The PDK used here is ASAP7 with modified .lib files: the timing, capacitance and power values were changed, while the .lef, .gds and wire RC files are unchanged. All results below are for the modified .lib, and differ from what the original PDK gives.

### src/rtl/johnson_pkg.sv
// Shared definitions for the Johnson (twisted-ring) sequence controller.
//
// Contents:
//   state_e        controller states IDLE / RUN / HALT
//   OP_*           command opcodes carried on cmd_op
//   MAXW           widest ring the helper functions support
//   johnson_next   ring value after one advance
//   johnson_phase  sequence index 0..2w-1 of a ring value
//   johnson_valid  1 when a value is a member of the rotation sequence
//
// The helper functions take the ring width as an argument. Ring values are
// zero-extended to MAXW bits so one function body serves every WIDTH.
package johnson_pkg;

  localparam int MAXW = 32;

  typedef enum logic [1:0] {
    IDLE = 2'd0,
    RUN  = 2'd1,
    HALT = 2'd2
  } state_e;

  localparam logic [1:0] OP_NOP  = 2'b00;
  localparam logic [1:0] OP_RUN  = 2'b01;
  localparam logic [1:0] OP_STEP = 2'b10;
  localparam logic [1:0] OP_STOP = 2'b11;

  // Shift right by one; the inverted last stage feeds the first stage (bit w-1).
  function automatic logic [MAXW-1:0] johnson_next(input int w, input logic [MAXW-1:0] r);
    logic [MAXW-1:0] n;
    n = '0;
    for (int i = 0; i < MAXW; i++) begin
      if (i == w - 1) n[i] = ~r[0];
      else if (i < w - 1) n[i] = r[i+1];
    end
    return n;
  endfunction

  // Filling half of the sequence has bit 0 clear, so the index is the number
  // of ones; the draining half has bit 0 set and counts down from 2w.
  function automatic int johnson_phase(input int w, input logic [MAXW-1:0] r);
    int pc;
    pc = 0;
    for (int i = 0; i < MAXW; i++) begin
      if (i < w) pc += int'(r[i]);
    end
    return r[0] ? (2 * w - pc) : pc;
  endfunction

  // Legal codes have their ones packed against the MSB or against the LSB
  // (all-zero and all-one satisfy both).
  function automatic logic johnson_valid(input int w, input logic [MAXW-1:0] r);
    int pc;
    logic [MAXW-1:0] hi;
    logic [MAXW-1:0] lo;
    pc = 0;
    hi = '0;
    lo = '0;
    for (int i = 0; i < MAXW; i++) begin
      if (i < w) pc += int'(r[i]);
    end
    for (int i = 0; i < MAXW; i++) begin
      if (i < w) begin
        hi[i] = (i >= w - pc);
        lo[i] = (i < pc);
      end
    end
    return (r == hi) || (r == lo);
  endfunction

endpackage

### src/rtl/johnson_ring.sv
// Johnson ring register.
//
// Ports:
//   clk        rising-edge clock
//   clear      synchronous active-high reset, ring returns to all-zero
//   adv        advance the ring one position this cycle
//   load       replace the ring with load_data (wins over adv)
//   load_data  value written on load
//   ring       current ring state, bit WIDTH-1 is the first stage
//   wrap       this cycle's advance takes 0...01 back to all-zero
module johnson_ring
  import johnson_pkg::*;
#(
  parameter int WIDTH = 5
) (
  input  logic             clk,
  input  logic             clear,
  input  logic             adv,
  input  logic             load,
  input  logic [WIDTH-1:0] load_data,
  output logic [WIDTH-1:0] ring,
  output logic             wrap
);

  always_ff @(posedge clk) begin
    if (clear) begin
      ring <= '0;
    end else if (load) begin
      ring <= load_data;
    end else if (adv) begin
      ring <= WIDTH'(johnson_next(WIDTH, MAXW'(ring)));
    end
  end

  // A load replaces the advance, so it can never complete a rotation.
  assign wrap = adv & ~load & (ring == WIDTH'(1));

endmodule

### src/rtl/johnson_seq_ctrl.sv
// Sequence controller for a WIDTH-stage Johnson counter.
//
// Ports:
//   clk         rising-edge clock
//   clear       synchronous active-high reset, overrides every other input
//   cmd_valid   command offered
//   cmd_ready   command accepted when cmd_valid & cmd_ready
//   cmd_op      OP_NOP / OP_RUN / OP_STEP / OP_STOP
//   cmd_cycles  rotation target for RUN, 0 means free-run
//   ring        Johnson state, bit WIDTH-1 is the first stage
//   phase       sequence index 0..2*WIDTH-1 of ring (combinational)
//   cycle_cnt   completed wraps since the last accepted RUN
//   busy        controller is not IDLE
//   done        one-cycle pulse on the first IDLE cycle after a run ends
//   dbg_state   current controller state (state_e encoding)
//   load_valid, load_data, illegal   only with JOHNSON_LOAD_EN defined:
//               direct ring load in IDLE; illegal is sticky on a bad code.
//
// Handshake: a command transfers on a rising edge where cmd_valid and
// cmd_ready are both high; cmd_ready depends only on the state (high in IDLE
// and RUN, low in HALT) and never on cmd_valid.
//
// Build option: JOHNSON_LOAD_EN adds the load port and the illegal flag.
module johnson_seq_ctrl
  import johnson_pkg::*;
#(
  parameter int WIDTH = 5,
  parameter int CYC_W = 8,
  parameter int PH_W  = $clog2(2 * WIDTH)
) (
  input  logic             clk,
  input  logic             clear,
  input  logic             cmd_valid,
  output logic             cmd_ready,
  input  logic [1:0]       cmd_op,
  input  logic [CYC_W-1:0] cmd_cycles,
`ifdef JOHNSON_LOAD_EN
  input  logic             load_valid,
  input  logic [WIDTH-1:0] load_data,
  output logic             illegal,
`endif
  output logic [WIDTH-1:0] ring,
  output logic [PH_W-1:0]  phase,
  output logic [CYC_W-1:0] cycle_cnt,
  output logic             busy,
  output logic             done,
  output logic [1:0]       dbg_state
);

  state_e           state;
  logic [CYC_W-1:0] target;
  logic             cmd_fire;
  logic             stop_fire;
  logic             step_fire;
  logic             adv;
  logic             wrap;
  logic             load_fire;
  logic [WIDTH-1:0] load_value;
  logic             target_hit;

`ifdef JOHNSON_LOAD_EN
  logic load_ok;
  assign load_ok    = johnson_valid(WIDTH, MAXW'(load_data));
  assign load_fire  = load_valid & (state == IDLE);
  assign load_value = load_ok ? load_data : '0;
`else
  assign load_fire  = 1'b0;
  assign load_value = '0;
`endif

  assign cmd_ready = (state == IDLE) | (state == RUN);
  assign cmd_fire  = cmd_valid & cmd_ready;
  assign stop_fire = cmd_fire & (cmd_op == OP_STOP);
  // A simultaneous load swallows the step; the command is still consumed.
  assign step_fire = cmd_fire & (state == IDLE) & (cmd_op == OP_STEP) & ~load_fire;
  assign adv       = (state != IDLE) | step_fire;

  assign target_hit = (target != '0) & wrap & (CYC_W'(cycle_cnt + 1'b1) == target);

  johnson_ring #(.WIDTH(WIDTH)) u_ring (
    .clk       (clk),
    .clear     (clear),
    .adv       (adv),
    .load      (load_fire),
    .load_data (load_value),
    .ring      (ring),
    .wrap      (wrap)
  );

  assign phase     = PH_W'(johnson_phase(WIDTH, MAXW'(ring)));
  assign busy      = (state != IDLE);
  assign dbg_state = state;

  always_ff @(posedge clk) begin
    if (clear) begin
      state     <= IDLE;
      target    <= '0;
      cycle_cnt <= '0;
      done      <= 1'b0;
`ifdef JOHNSON_LOAD_EN
      illegal   <= 1'b0;
`endif
    end else begin
      done <= 1'b0;
      // Wraps are counted in every state, including IDLE steps.
      if (wrap) cycle_cnt <= cycle_cnt + 1'b1;
      case (state)
        IDLE: begin
          if (cmd_fire && cmd_op == OP_RUN) begin
            target    <= cmd_cycles;
            cycle_cnt <= '0;
            state     <= RUN;
          end
        end
        RUN: begin
          // Target reached and STOP on the same wrap collapse to one done.
          if (target_hit || (stop_fire && wrap)) begin
            done  <= 1'b1;
            state <= IDLE;
          end else if (stop_fire) begin
            state <= HALT;
          end
        end
        HALT: begin
          if (wrap) begin
            done  <= 1'b1;
            state <= IDLE;
          end
        end
        default: state <= IDLE;
      endcase
`ifdef JOHNSON_LOAD_EN
      if (load_fire && !load_ok) illegal <= 1'b1;
`endif
    end
  end

endmodule

### config.mk
export PLATFORM = asap7
export DESIGN_NAME = johnson_seq_ctrl
export DESIGN_NICKNAME = d
export VERILOG_FILES = /design/src/rtl/johnson_pkg.sv /design/src/rtl/johnson_ring.sv /design/src/rtl/johnson_seq_ctrl.sv
export SDC_FILE = /design/constraint.sdc
export NUM_CORES = 1
export LEC_CHECK = 0
export BUFFER_PORTS_ARGS = -buffer_cell BUFx3_ASAP7_75t_R
export CAP_MARGIN = 20
export CORE_MARGIN = 2
export CORE_UTILIZATION = 40
export CORNER = TC
export DETAILED_ROUTE_END_ITERATION = 8
export PLACE_DENSITY_LB_ADDON = 0.08
export SYNTH_ARGS = -nofsm -noshare
export SYNTH_HDL_FRONTEND = slang
export SYNTH_SLANG_ARGS = --single-unit
export TC_NLDM_LIB_FILES = /design/modified/asap7sc7p5t_AO_RVT_TT_nldm_211120.lib /design/modified/asap7sc7p5t_INVBUF_RVT_TT_nldm_220122.lib /design/modified/asap7sc7p5t_OA_RVT_TT_nldm_211120.lib /design/modified/asap7sc7p5t_SIMPLE_RVT_TT_nldm_211120.lib /design/modified/asap7sc7p5t_SEQ_RVT_TT_nldm_220123.lib
### constraint.sdc
# times in ps, capacitances in fF
create_clock -name clk -period 510 [get_ports clk]
set_input_delay 25.5 -clock clk [delete_from_list [all_inputs] [get_ports clk]]
set_output_delay 25.5 -clock clk [all_outputs]
set_load 2 [all_outputs]
### asap7_excerpts/config.mk
# Excerpt of asap7/config.mk
# A value set with ?= is a default, which the design's own settings replace.
export DONT_USE_CELLS          = *x1p*_ASAP7* *xp*_ASAP7*
export DONT_USE_CELLS          += SDF* ICG*
export PLACE_DENSITY ?= 0.60
export MIN_ROUTING_LAYER       ?= M2
export MIN_CLK_ROUTING_LAYER   ?= M4
export MAX_ROUTING_LAYER       ?= M7
### asap7_excerpts/tech.lef
# Excerpt of asap7/lef/asap7_tech_1x_201209.lef
LAYER M2
  TYPE ROUTING ;
  DIRECTION HORIZONTAL ;
  WIDTH 0.018 ;
  PITCH 0.045 0.036 ;
END M2
LAYER M3
  TYPE ROUTING ;
  DIRECTION VERTICAL ;
  PITCH 0.036 ;
  WIDTH 0.018 ;
END M3
LAYER M4
  TYPE ROUTING ;
  DIRECTION HORIZONTAL ;
  PITCH 0.048 ;
  WIDTH 0.024 ;
END M4
LAYER M5
  TYPE ROUTING ;
  DIRECTION VERTICAL ;
  PITCH 0.048 ;
  WIDTH 0.024 ;
END M5
LAYER M6
  TYPE ROUTING ;
  DIRECTION HORIZONTAL ;
  PITCH 0.064 ;
  WIDTH 0.032 ;
END M6
LAYER M7
  TYPE ROUTING ;
  DIRECTION VERTICAL ;
  PITCH 0.064 ;
  WIDTH 0.032 ;
  TYPE ROUTING ;
  DIRECTION VERTICAL ;
END M7
# Excerpt of asap7/lef/asap7sc7p5t_28_R_1x_220121a.lef
SITE asap7sc7p5t
  CLASS CORE ;
  SIZE 0.054 BY 0.270 ;
END asap7sc7p5t
### asap7_excerpts/setRC.tcl
# Excerpt of asap7/setRC.tcl
# kohm/um and fF/um, for estimates until the routed wires are extracted.
set_layer_rc -layer M2 -resistance 4.62311E-02 -capacitance 1.84542E-01
set_layer_rc -layer M3 -resistance 3.63251E-02 -capacitance 1.53955E-01
set_layer_rc -layer M4 -resistance 2.03083E-02 -capacitance 1.89434E-01
set_layer_rc -layer M5 -resistance 1.93005E-02 -capacitance 1.71593E-01
set_layer_rc -layer M6 -resistance 1.18619E-02 -capacitance 1.76146E-01
set_layer_rc -layer M7 -resistance 1.25311E-02 -capacitance 1.47030E-01
set_wire_rc -signal -resistance 3.23151E-02 -capacitance 1.73323E-01
set_wire_rc -clock -resistance 5.13971E-02 -capacitance 1.44549E-01
### asap7_excerpts/modified/cells.lib
/* modified .lib (not the original values) */
/* An excerpt, not the whole library; the values are the modified ones that the flow read. It holds,
   for a selection of cell families, the type with the most instances after synthesis. Some cells of
   the worst setup path after synthesis are included. Delay tables are given for some arcs of that
   path, cut to the rows and columns near its slews and loads. Of an arc's conditions, only those
   that set its delay on the path are kept. Further tables are examples, with their first few index
   points only. Units and nominal conditions, the same in each file, are given once. Other cells,
   attributes and tables are omitted. */
/* /design/modified/asap7sc7p5t_AO_RVT_TT_nldm_211120.lib (modified) */
library (asap7sc7p5t_AO_RVT_TT_nldm_211120) {
  delay_model : table_lookup;
  capacitive_load_unit (1,ff);
  leakage_power_unit : "1pW";
  time_unit : "1ps";
  voltage_unit : "1V";
  input_threshold_pct_fall : 50;
  input_threshold_pct_rise : 50;
  nom_voltage : 0.7;
  output_threshold_pct_fall : 50;
  output_threshold_pct_rise : 50;
  slew_lower_threshold_pct_fall : 10;
  slew_lower_threshold_pct_rise : 10;
  slew_upper_threshold_pct_fall : 90;
  slew_upper_threshold_pct_rise : 90;
  lu_table_template (delay_template_7x7_x1) {
    variable_1 : input_net_transition;
    variable_2 : total_output_net_capacitance;
  }
  cell (AO21x1_ASAP7_75t_R) {
    area : 0.08748;
    leakage_power () {
      value : 52.1732;
    }
    pin (Y) {
      direction : output;
      function : "(A1 * A2) + (B)";
      timing () {
        related_pin : "A1";
        timing_sense : positive_unate;
        timing_type : combinational;
        cell_rise (delay_template_7x7_x1) {
          index_1 ("5, 10");
          index_2 ("0.72, 1.44, 2.88");
          values ( \
            "12.1165, 14.4947, 18.816", \
            "12.9216, 15.2986, 19.616" \
          );
        }
      }
    }
    pin (A1) {
      direction : input;
      capacitance : 0.422579;
    }
    pin (A2) {
      direction : input;
      capacitance : 0.433215;
    }
    pin (B) {
      direction : input;
      capacitance : 0.43376;
    }
  }
}
/* /design/modified/asap7sc7p5t_INVBUF_RVT_TT_nldm_220122.lib (modified) */
library (asap7sc7p5t_INVBUF_RVT_TT_nldm_211120) {
  lu_table_template (delay_template_7x7_x1) {
    variable_1 : input_net_transition;
    variable_2 : total_output_net_capacitance;
  }
  cell (BUFx2_ASAP7_75t_R) {
    area : 0.0729;
    leakage_power () {
      value : 95.4982;
    }
    pin (Y) {
      direction : output;
      function : "A";
      timing () {
        related_pin : "A";
        timing_sense : positive_unate;
        timing_type : combinational;
        cell_rise (delay_template_7x7_x1) {
          index_1 ("5, 10");
          index_2 ("1.44, 2.88");
          values ( \
            "16.7963, 20.0848", \
            "18.5594, 21.7788" \
          );
        }
      }
    }
    pin (A) {
      direction : input;
      capacitance : 0.512908;
    }
  }
  cell (INVx1_ASAP7_75t_R) {
    area : 0.04374;
    leakage_power () {
      value : 37.8575;
    }
    pin (Y) {
      direction : output;
      function : "!A";
      timing () {
        related_pin : "A";
        timing_sense : negative_unate;
        timing_type : combinational;
        cell_rise (delay_template_7x7_x1) {
          index_1 ("20, 40");
          index_2 ("2.88, 5.76");
          values ( \
            "21.5879, 33.1067", \
            "28.8008, 40.7611" \
          );
        }
      }
    }
    pin (A) {
      direction : input;
      capacitance : 0.440149;
    }
  }
}
/* /design/modified/asap7sc7p5t_OA_RVT_TT_nldm_211120.lib (modified) */
library (asap7sc7p5t_OA_RVT_TT_nldm_211120) {
  lu_table_template (delay_template_7x7_x1) {
    variable_1 : input_net_transition;
    variable_2 : total_output_net_capacitance;
  }
  cell (OA211x2_ASAP7_75t_R) {
    area : 0.11664;
    leakage_power () {
      value : 76.0541;
    }
    pin (Y) {
      direction : output;
      function : "(A1 * B * C) + (A2 * B * C)";
      timing () {
        related_pin : "A1";
        timing_sense : positive_unate;
        timing_type : combinational;
        cell_rise (delay_template_7x7_x1) {
          index_1 ("5, 10, 20");
          index_2 ("1.44, 2.88, 5.76");
          values ( \
            "19.2764, 22.3442, 27.4661", \
            "20.3089, 23.3804, 28.4963", \
            "22.5767, 25.6372, 30.738" \
          );
        }
      }
    }
    pin (A1) {
      direction : input;
      capacitance : 0.395355;
    }
    pin (A2) {
      direction : input;
      capacitance : 0.418695;
    }
    pin (B) {
      direction : input;
      capacitance : 0.318988;
    }
    pin (C) {
      direction : input;
      capacitance : 0.327608;
    }
  }
}
/* /design/modified/asap7sc7p5t_SIMPLE_RVT_TT_nldm_211120.lib (modified) */
library (asap7sc7p5t_SIMPLE_RVT_TT_nldm_211120) {
  lu_table_template (delay_template_7x7_x1) {
    variable_1 : input_net_transition;
    variable_2 : total_output_net_capacitance;
  }
  power_lut_template (power_template_7x7_x1) {
    variable_1 : input_transition_time;
    variable_2 : total_output_net_capacitance;
  }
  cell (AND2x2_ASAP7_75t_R) {
    area : 0.08748;
    leakage_power () {
      value : 58.4165;
    }
    pin (Y) {
      direction : output;
      function : "(A * B)";
      timing () {
        related_pin : "B";
        timing_sense : positive_unate;
        timing_type : combinational;
        cell_fall (delay_template_7x7_x1) {
          index_1 ("80, 160");
          index_2 ("1.44, 2.88");
          values ( \
            "27.9521, 30.3375", \
            "36.8932, 39.5601" \
          );
        }
      }
    }
    pin (A) {
      direction : input;
      capacitance : 0.352828;
    }
    pin (B) {
      direction : input;
      capacitance : 0.384215;
    }
  }
  cell (FAx1_ASAP7_75t_R) {
    area : 0.20412;
    leakage_power () {
      value : 110.338;
    }
    pin (CON) {
      direction : output;
      function : "(!A * !B) + (!A * !CI) + (!B * !CI)";
      timing () {
        related_pin : "B";
        timing_sense : negative_unate;
        timing_type : combinational;
        when : "(A * !CI)";
        cell_fall (delay_template_7x7_x1) {
          index_1 ("20, 40");
          index_2 ("0.72, 1.44");
          values ( \
            "26.2039, 31.7142", \
            "33.4627, 39.7463" \
          );
        }
      }
    }
    pin (SN) {
      direction : output;
      function : "(A * B * !CI) + (A * !B * CI) + (!A * B * CI) + (!A * !B * !CI)";
      timing () {
        related_pin : "CI";
        timing_sense : non_unate;
        timing_type : combinational;
        cell_fall (delay_template_7x7_x1) {
          index_1 ("40, 80, 160");
          index_2 ("2.88, 5.76, 11.52");
          values ( \
            "113.244, 181.865, 319.306", \
            "129.551, 198.066, 335.634", \
            "157.728, 231.913, 369.276" \
          );
        }
      }
    }
    pin (A) {
      direction : input;
      capacitance : 1.46157;
    }
    pin (B) {
      direction : input;
      capacitance : 1.59737;
    }
    pin (CI) {
      direction : input;
      capacitance : 1.19557;
    }
  }
  cell (NAND2x1_ASAP7_75t_R) {
    area : 0.08748;
    leakage_power () {
      value : 34.6695;
    }
    pin (Y) {
      direction : output;
      function : "(!A) + (!B)";
      timing () {
        related_pin : "A";
        timing_sense : negative_unate;
        timing_type : combinational;
        cell_rise (delay_template_7x7_x1) {
          index_1 ("5, 10");
          index_2 ("0.72, 1.44, 2.88");
          values ( \
            "9.02808, 11.6069, 16.6368", \
            "10.5205, 13.184, 18.1971" \
          );
        }
      }
      internal_power () {
        related_pin : "B";
        rise_power (power_template_7x7_x1) {
          index_1 ("5, 10");
          index_2 ("0.72, 1.44, 2.88");
          values ( \
            "0.236552, 0.245962, 0.253583", \
            "0.227246, 0.234618, 0.243146" \
          );
        }
      }
    }
    pin (A) {
      direction : input;
      capacitance : 0.70303;
    }
    pin (B) {
      direction : input;
      capacitance : 0.703135;
    }
  }
  cell (NOR2x1_ASAP7_75t_R) {
    area : 0.08748;
    leakage_power () {
      value : 34.4664;
    }
    pin (Y) {
      direction : output;
      function : "(!A * !B)";
      timing () {
        related_pin : "A";
        timing_sense : negative_unate;
        timing_type : combinational;
        cell_rise (delay_template_7x7_x1) {
          index_1 ("5, 10, 20");
          index_2 ("0.72, 1.44, 2.88");
          values ( \
            "7.59685, 9.89336, 14.4175", \
            "8.8276, 11.1422, 15.6899", \
            "10.7817, 13.3573, 17.9294" \
          );
        }
      }
    }
    pin (A) {
      direction : input;
      capacitance : 0.991346;
    }
    pin (B) {
      direction : input;
      capacitance : 1.00701;
    }
  }
  cell (OR3x1_ASAP7_75t_R) {
    area : 0.08748;
    leakage_power () {
      value : 39.5146;
    }
    pin (Y) {
      direction : output;
      function : "(A) + (B) + (C)";
      timing () {
        related_pin : "A";
        timing_sense : positive_unate;
        timing_type : combinational;
        cell_rise (delay_template_7x7_x1) {
          index_1 ("5, 10");
          index_2 ("0.72, 1.44, 2.88");
          values ( \
            "9.71243, 11.9464, 16.1919", \
            "10.9357, 13.1655, 17.4177" \
          );
        }
      }
    }
    pin (A) {
      direction : input;
      capacitance : 0.408141;
    }
    pin (B) {
      direction : input;
      capacitance : 0.381613;
    }
    pin (C) {
      direction : input;
      capacitance : 0.38181;
    }
  }
  cell (XNOR2x2_ASAP7_75t_R) {
    area : 0.16038;
    leakage_power () {
      value : 172.672;
    }
    pin (Y) {
      direction : output;
      function : "(A * B) + (!A * !B)";
      timing () {
        related_pin : "A";
        timing_sense : positive_unate;
        timing_type : combinational;
        when : "B";
        cell_rise (delay_template_7x7_x1) {
          index_1 ("5, 10, 20");
          index_2 ("1.44, 2.88, 5.76");
          values ( \
            "18.769, 21.9366, 27.3763", \
            "19.7586, 22.9258, 28.3665", \
            "21.6855, 24.8422, 30.2627" \
          );
        }
      }
      internal_power () {
        related_pin : "B";
        when : "!A";
        rise_power (power_template_7x7_x1) {
          index_1 ("5, 10");
          index_2 ("1.44, 2.88");
          values ( \
            "0.386856, 0.393048", \
            "0.383728, 0.389664" \
          );
        }
      }
    }
    pin (A) {
      direction : input;
      capacitance : 0.855936;
    }
    pin (B) {
      direction : input;
      capacitance : 0.827506;
    }
  }
}
/* /design/modified/asap7sc7p5t_SEQ_RVT_TT_nldm_220123.lib (modified) */
library (asap7sc7p5t_SEQ_RVT_TT_nldm_220123) {
  lu_table_template (delay_template_7x7) {
    variable_1 : input_net_transition;
    variable_2 : total_output_net_capacitance;
  }
  power_lut_template (passive_power_template_7x1) {
    variable_1 : input_transition_time;
  }
  cell (DFFHQNx1_ASAP7_75t_R) {
    area : 0.2916;
    leakage_power () {
      value : 181.492;
    }
    pin (QN) {
      direction : output;
      function : "IQN";
      timing () {
        related_pin : "CLK";
        timing_sense : non_unate;
        timing_type : rising_edge;
        cell_fall (delay_template_7x7) {
          index_1 ("5, 10");
          index_2 ("1.44, 2.88");
          values ( \
            "41.0096, 47.7454", \
            "42.4169, 49.1533" \
          );
        }
      }
    }
    pin (CLK) {
      direction : input;
      capacitance : 0.41302;
      internal_power () {
        when : "(!D * !QN)";
        fall_power (passive_power_template_7x1) {
          index_1 ("5, 10");
          values ( \
            "0.436116, 0.433508" \
          );
        }
      }
    }
    pin (D) {
      direction : input;
      capacitance : 0.486175;
    }
    ff (IQN,IQNN) {
      clocked_on : "CLK";
      next_state : "!D";
    }
  }
}
The following results are with the modified .lib, not the original.
Yosys cells after proc, flatten, opt, wreduce, memory -nomap -nowiden
Index checks and enable logic that the tools add are counted.
{ "word_totals": {"ff_bits": 24, "input_bits": 13, "out_inout_bits": 22, "elab_cells": 51} }
{ "op_classes": {"addsub": 6, "eq_ne": 10, "muxes": 12, "bitwise_logic": 10, "reduce_logical": 8} }
{ "op_table": {"columns": ["cell", "count"], "rows": [
  ["two-way mux 8 bit", 3],
  ["adder 8 x 1 -> 8 bit (second input constant)", 1],
  ["== test 8 bit", 1],
  ["two-way mux 2 bit", 4],
  ["nonzero test 8 bit", 1],
  ["AND 1 bit", 7],
  ["== test 2 bit (second input constant)", 3],
  ["case mux 2 bit (3 select lines)", 1],
  ["== test 5 x 1 -> 1 bit (second input constant)", 1],
  ["adder 3 x 1 -> 4 bit", 1],
  ["adder 4 x 1 -> 4 bit", 1],
  ["== test 2 x 1 -> 1 bit (second input constant)", 2],
  ["two-way mux 4 bit", 1],
  ["subtractor 4 bit (first input constant)", 1],
  ["adder 2 x 1 -> 3 bit", 1],
  ["!= test 3 x 2 -> 1 bit (second input constant)", 1],
  ["AND reduction 3 bit", 1],
  ["adder 1 x 1 -> 2 bit", 1],
  ["logical AND 1 bit", 2],
  ["zero test 2 bit", 1],
  ["two-way mux 1 bit", 2],
  ["!= test 2 x 1 -> 1 bit (second input constant)", 1],
  ["!= test 2 bit (second input constant)", 1],
  ["OR 1 bit", 2],
  ["5 further kinds", 5]
]} }

Longest topological paths before layout
{ "depth": {"ltp_word": 12, "depth_mapped": 8, "depth_no_buf": 6} }

Hierarchy
A second synthesis with hierarchy kept.
{ "hier_totals": {"hier_cells": 199, "area_unflattened_um2": 23.343} }
{ "by_module_without_submodules": {"columns": ["mod", "n_inst", "cells_each", "area_per_inst_um2", "seq_area_each_um2"], "rows": [
  ["johnson_seq_ctrl", 1, 156, 18.794, 5.540],
  ["johnson_ring", 1, 43, 4.549, 1.458]
]} }

Worst setup path after synthesis
Ideal clock, no wire load.
{ "synth_timing": {"kind": "register to output", "from": "register u_ring.ring[1]", "to": "output phase[2]", "t_arrival_ps": 338.4, "required_time_ps": 484.5, "setup_slack_ps": 146.1, "stages_incl_launch_ff": 6, "n_path_buf": 0, "path_cell_list": "DFFHQNx1 INVx1 FAx1 FAx1 AND2x2 MAJx2"} }
{ "synth_via": {"elab_chain_cells": 6} }
{ "synth_lines": {"columns": ["element", "line", "source"], "rows": [
  ["from (decl)", "johnson_ring.sv:21", "output logic [WIDTH-1:0] ring,"],
  ["from (signal assigned)", "johnson_ring.sv:29", "ring <= load_data;"],
  ["from (signal assigned)", "johnson_ring.sv:31", "ring <= WIDTH'(johnson_next(WIDTH, MAXW'(ring)));"],
  ["adder 1 x 1 -> 2 bit *", "johnson_pkg.sv:45", "if (i < w) pc += int'(r[i]);"],
  ["adder 2 x 1 -> 3 bit *", "johnson_pkg.sv:45", null],
  ["adder 3 x 1 -> 4 bit *", "johnson_pkg.sv:45", null],
  ["adder 4 x 1 -> 4 bit *", "johnson_pkg.sv:45", null],
  ["subtractor 4 bit", "johnson_pkg.sv:47", "return r[0] ? (2 * w - pc) : pc;"],
  ["two-way mux 4 bit *", "johnson_pkg.sv:47", null],
  ["to (decl)", "johnson_seq_ctrl.sv:43", "output logic [PH_W-1:0] phase,"]
]} }
Mark *: on every way between the ends. The rest lies on a longest branch, timed or not.

Final worst setup path
Same ends and word-level chain as after synthesis.

The excerpt's cells in the synthesized netlist
{ "synth_cell_usage": {"columns": ["lib_cell", "count", "total_area_um2"], "rows": [
  ["DFFHQNx1", 24, 6.998],
  ["NAND2x1", 21, 1.837],
  ["BUFx2", 20, 1.458],
  ["INVx1", 20, 0.875],
  ["OA211x2", 15, 1.750],
  ["XNOR2x2", 11, 1.764],
  ["AND2x2", 10, 0.875],
  ["AO21x1", 7, 0.612],
  ["OR3x1", 7, 0.612],
  ["NOR2x1", 6, 0.525],
  ["FAx1", 2, 0.408],
  ["other types (21)", 44, 5.118],
  ["total", 187, 22.832]
]} }

Slew, load and delay along the worst setup path after synthesis
Ideal clock, no wire load.
{ "synth_path_start": {"kind": "register to output", "launch_clock_arrival_ps": 0.0} }
{ "synth_arcs": {"columns": ["lib_cell", "arc", "edge_in_out", "input_transition_ps", "load_cap_fF", "cell_delay_ps", "out_arrival_ps"], "rows": [
  ["DFFHQNx1", "CLK->QN", "rise->fall", 0.0, 1.45, 39.7, 39.7],
  ["INVx1", "A->Y", "fall->rise", 20.3, 3.99, 26.1, 65.8],
  ["FAx1", "B->CON", "rise->fall", 39.1, 1.30, 38.1, 103.9],
  ["FAx1", "CON->SN", "fall->rise", 43.6, 1.19, 33.5, 137.4],
  ["FAx1", "CI->SN", "rise->fall", 62.2, 3.39, 134.4, 271.8],
  ["AND2x2", "B->Y", "fall->fall", 99.2, 0.77, 28.9, 300.7],
  ["MAJx2", "C->Y", "fall->fall", 7.9, 2.00, 37.7, 338.4]
]} }
{ "synth_capture": {"t_arrival_ps": 338.4, "required_time_ps": 484.5, "setup_slack_ps": 146.1} }

The following results are with the modified .lib, not the original.
==> summary.txt <==
Run status
  • Outcome: completed

Setup path
  • Worst setup EP type: output port
  • Worst r2r dst: cycle_cnt[6]$_SDFF_PP0_
  • Cell count of the worst reg-to-reg path: 6
  • Crit Path Class: register to output port
  • WP data arrival: 388 ps
  • Internal reg-to-reg setup slack: 287 ps
  • Worst R2R Start: u_ring.ring[0]$_SDFFE_PP0P_
  • Crit-path max FO: 3
  • Startpoint Class: register
  • Worst EP required: 485 ps

Power
  • Comb power frac: 30.7%
  • Flop pwr share: 45.2%
  • Leakage: 15.75 nW
  • Pwr dens: 3906 mW/mm^2
  • P_sw: 0.00003316 W
  • Worst VDD drop: 950.1 uV
  • Total power: 0.0001038 W
  • Sw Share: 31.94%
  • Internal: 0.00007065 W
  • Clock share of power: 24.0%

Logic synthesis
  • Yosys reg bits: 24
  • Net Count, Synth: 202
  • Synth area leaders: DFFHQNx1 31%, NAND2x1 8.0%, XNOR2x2 7.7%
  • Avg Synthesized Cell Area: 0.1221 um^2
  • Synth Instances: 187
  • Synthesis warning total: 1
  • Asr flop ratio synth: 0%
  • Yosys cell types: 32
  • Share of the synthesized area in the top cell type: 30.65%
  • Ys flop type: DFFHQNx1
  • Post-Syn Area: 22.83 um^2
  • Seq/Total Area, Yosys: 30.65%
  • Post-synth top area cell: DFFHQNx1

GRT
  • Total congestion overflow: 0
  • Largest net degree at the start of global routing: 19
  • Vias in the first global route: 1586
  • GRT Util Overall: 4.066%
  • First-pass GRT wire length: 725 um

Cells and area
  • # nets final: 228
  • Layout overhead on the synthesized area: 16.41%
  • Fin util: 48.93%
  • Fill cells: 312
  • Most common cell after layout, fill and taps aside: BUFx3
  • Share of layout cells above drive strength 1: 46.70%
  • Most frequent cells in the layout: 34 x BUFx3, 24 x DFFHQNx1, 21 x NAND2x1
  • Area occupied by multi-input gates: 13.01 um^2
  • Ant. Diodes: 0
  • Register area: 6.998 um^2

Placed design
  • HPWL Detailed: 356.2 um
  • Number of port buffers: 34
  • Placer congestion estimate: 0.5409
  • Post-place setup slack: 161.1 ps

Floorplan
  • Core area: 54.33 um^2
  • DIE WIDTH: 11.56 um
  • IO Count: 35
  • Starting density of the core: 42.03%
  • Die Footprint: 133.5 um^2
  • Die Y: 11.56 um
  • Num rows: 27

Detailed routing
  • Routed len/inst: 1.662 um
  • Detailed Route WL: 442 um
  • Drt initial violations: 52
  • Vias: 1626
  • DRC Markers: 0
  • Pre-antenna DRT Iters: 2
  • Via/cell ratio: 6.113
  • DRT antenna net count: 0

STA
  • Period minus WS final: 413.6 ps
  • Post-route clock period utilization: 81.10%
  • Max Freq: 2.418 GHz
  • Clock Skew: 4.031 ps
  • Max Slew Vio Count: 0
  • Fin Setup TNS: 0 ps
  • Final Hold Fails: 0
  • RSZ-0062 raised after global routing: false
  • Min setup slack post-route: 96.38 ps
  • Worst slew pin tran: 101.8 ps
  • Max_slew headroom: 68.18%
  • Finish-stage setup viols: 0

Clocking
  • CTS tree: built
  • Clock tree buffer depth: 2
  • Reg clk slew, reported paths: 40 ps
  • Num CTS Buffers: 3
  • Post-CTS Resized: 0
  • Root Buffer: BUFx2
  • H-tree levels: 1
  • Worst-Skew Late Latency: 49 ps
  • Hold buffer count at CTS: 10
  • Post-CTS setup buffer count: 0
  • CTS sink count: 24

Hold path
  • Min-Delay Startpoint: cmd_op[0]
  • Worst Hold End: u_ring.ring[4]$_SDFFE_PP0P_
  • Min-delay worst type: primary input to register
  • Hold depth: 3

Flow run
  • Max Cap Viol: 0
[worst max path at each step]
stage / slack [ps] / start / depth (start not counted) / endpoint
5_1_grt: 76 / u_ring.ring[1]$_SDFFE_PP0P_ / 6 / phase[2]
3_5_place_dp: 161 / u_ring.ring[1]$_SDFFE_PP0P_ / 6 / phase[2]
3_3_place_gp: 169 / u_ring.ring[1]$_SDFFE_PP0P_ / 6 / phase[2]
2_1_floorplan: 146 / u_ring.ring[1]$_SDFFE_PP0P_ / 5 / phase[2]
6_report: 96 / u_ring.ring[1]$_SDFFE_PP0P_ / 6 / phase[2]
4_1_cts: 100 / u_ring.ring[1]$_SDFFE_PP0P_ / 6 / phase[2]
[final cells by class]
class                   instances  area share [%]
inverters                      22           3.730
clock inverters                 1          0.3291
well taps                      54           5.924
multi-input cells             118           48.93
repair buffers                 44           13.93
clock buffers                   3          0.8228
flip-flops and latches         24           26.33
[power by group through the flow]
stage	clock network (W)	registers (W)	logic, W
after detailed placement	0	0.0000489	0.0000307
after floorplan	0	0.0000484	0.0000235
final	0.0000249	0.0000470	0.0000319
after CTS	0.0000251	0.0000470	0.0000323
after global routing	0.0000263	0.0000472	0.0000338
after global placement	0	0.0000489	0.0000304
[critical path: stages (launching register included)]
cell and delay (ps):
DFFHQNx1 52, INVx1 23, FAx1 73, FAx1 109, AND2x2 28, MAJx2 33
BUFx3 20
[routing by layer]
| metal | wire length (um) | global-route usage (%) |
|---|---|---|
| M7 | 0 | 0 |
| M2 | 179 | 8.396 |
| M5 | 13 | 0.7884 |
| M6 | 0 | 0 |
| M3 | 212 | 8.315 |
| M4 | 36 | 2.214 |
[sequential cells by signal, indices dropped and copies added, names as in the netlist]
signal / cells
done: 1
target: 8
cycle_cnt: 8
u_ring.ring: 5
dbg_state: 2
[synthesized netlist by cell type (4+ instances only)]
library cell	n
XNOR2x2	11
NOR2x1	6
OA211x2	15
AO21x1	7
AND2x2	10
NAND2x1	21
DFFHQNx1	24
INVx1	20
BUFx2	20
AND4x1	4
XOR2x2	4
AND3x1	7
OR3x1	7
[logic make-up (layout without fill, tap and decap cells)]
group	Yosys count	in the layout	synth area share, %
flip-flops	24	24	30.65
AND/OR/NAND/NOR	68	68	28.03
buffers and inverters	45	70	12.39
AO/OA/AOI/OAI	32	32	16.03
adder cells (fa/ha/maj)	3	3	2.363
XOR/XNOR	15	15	10.54
[metrics by stage]
stage / hold slack [ps] / std cells / instance area [um^2]
floorplan: 20.47 / 187 / 22.83
CTS: 8.243 / 266 / 26.58
detailed placement: 36.99 / 252 / 25.54
finish: 8.194 / 266 / 26.58
global route: 7.960 / 266 / 26.58
global placement: 36.79 / 252 / 25.54
No activity file was read; power rests on OpenSTA's default activity.
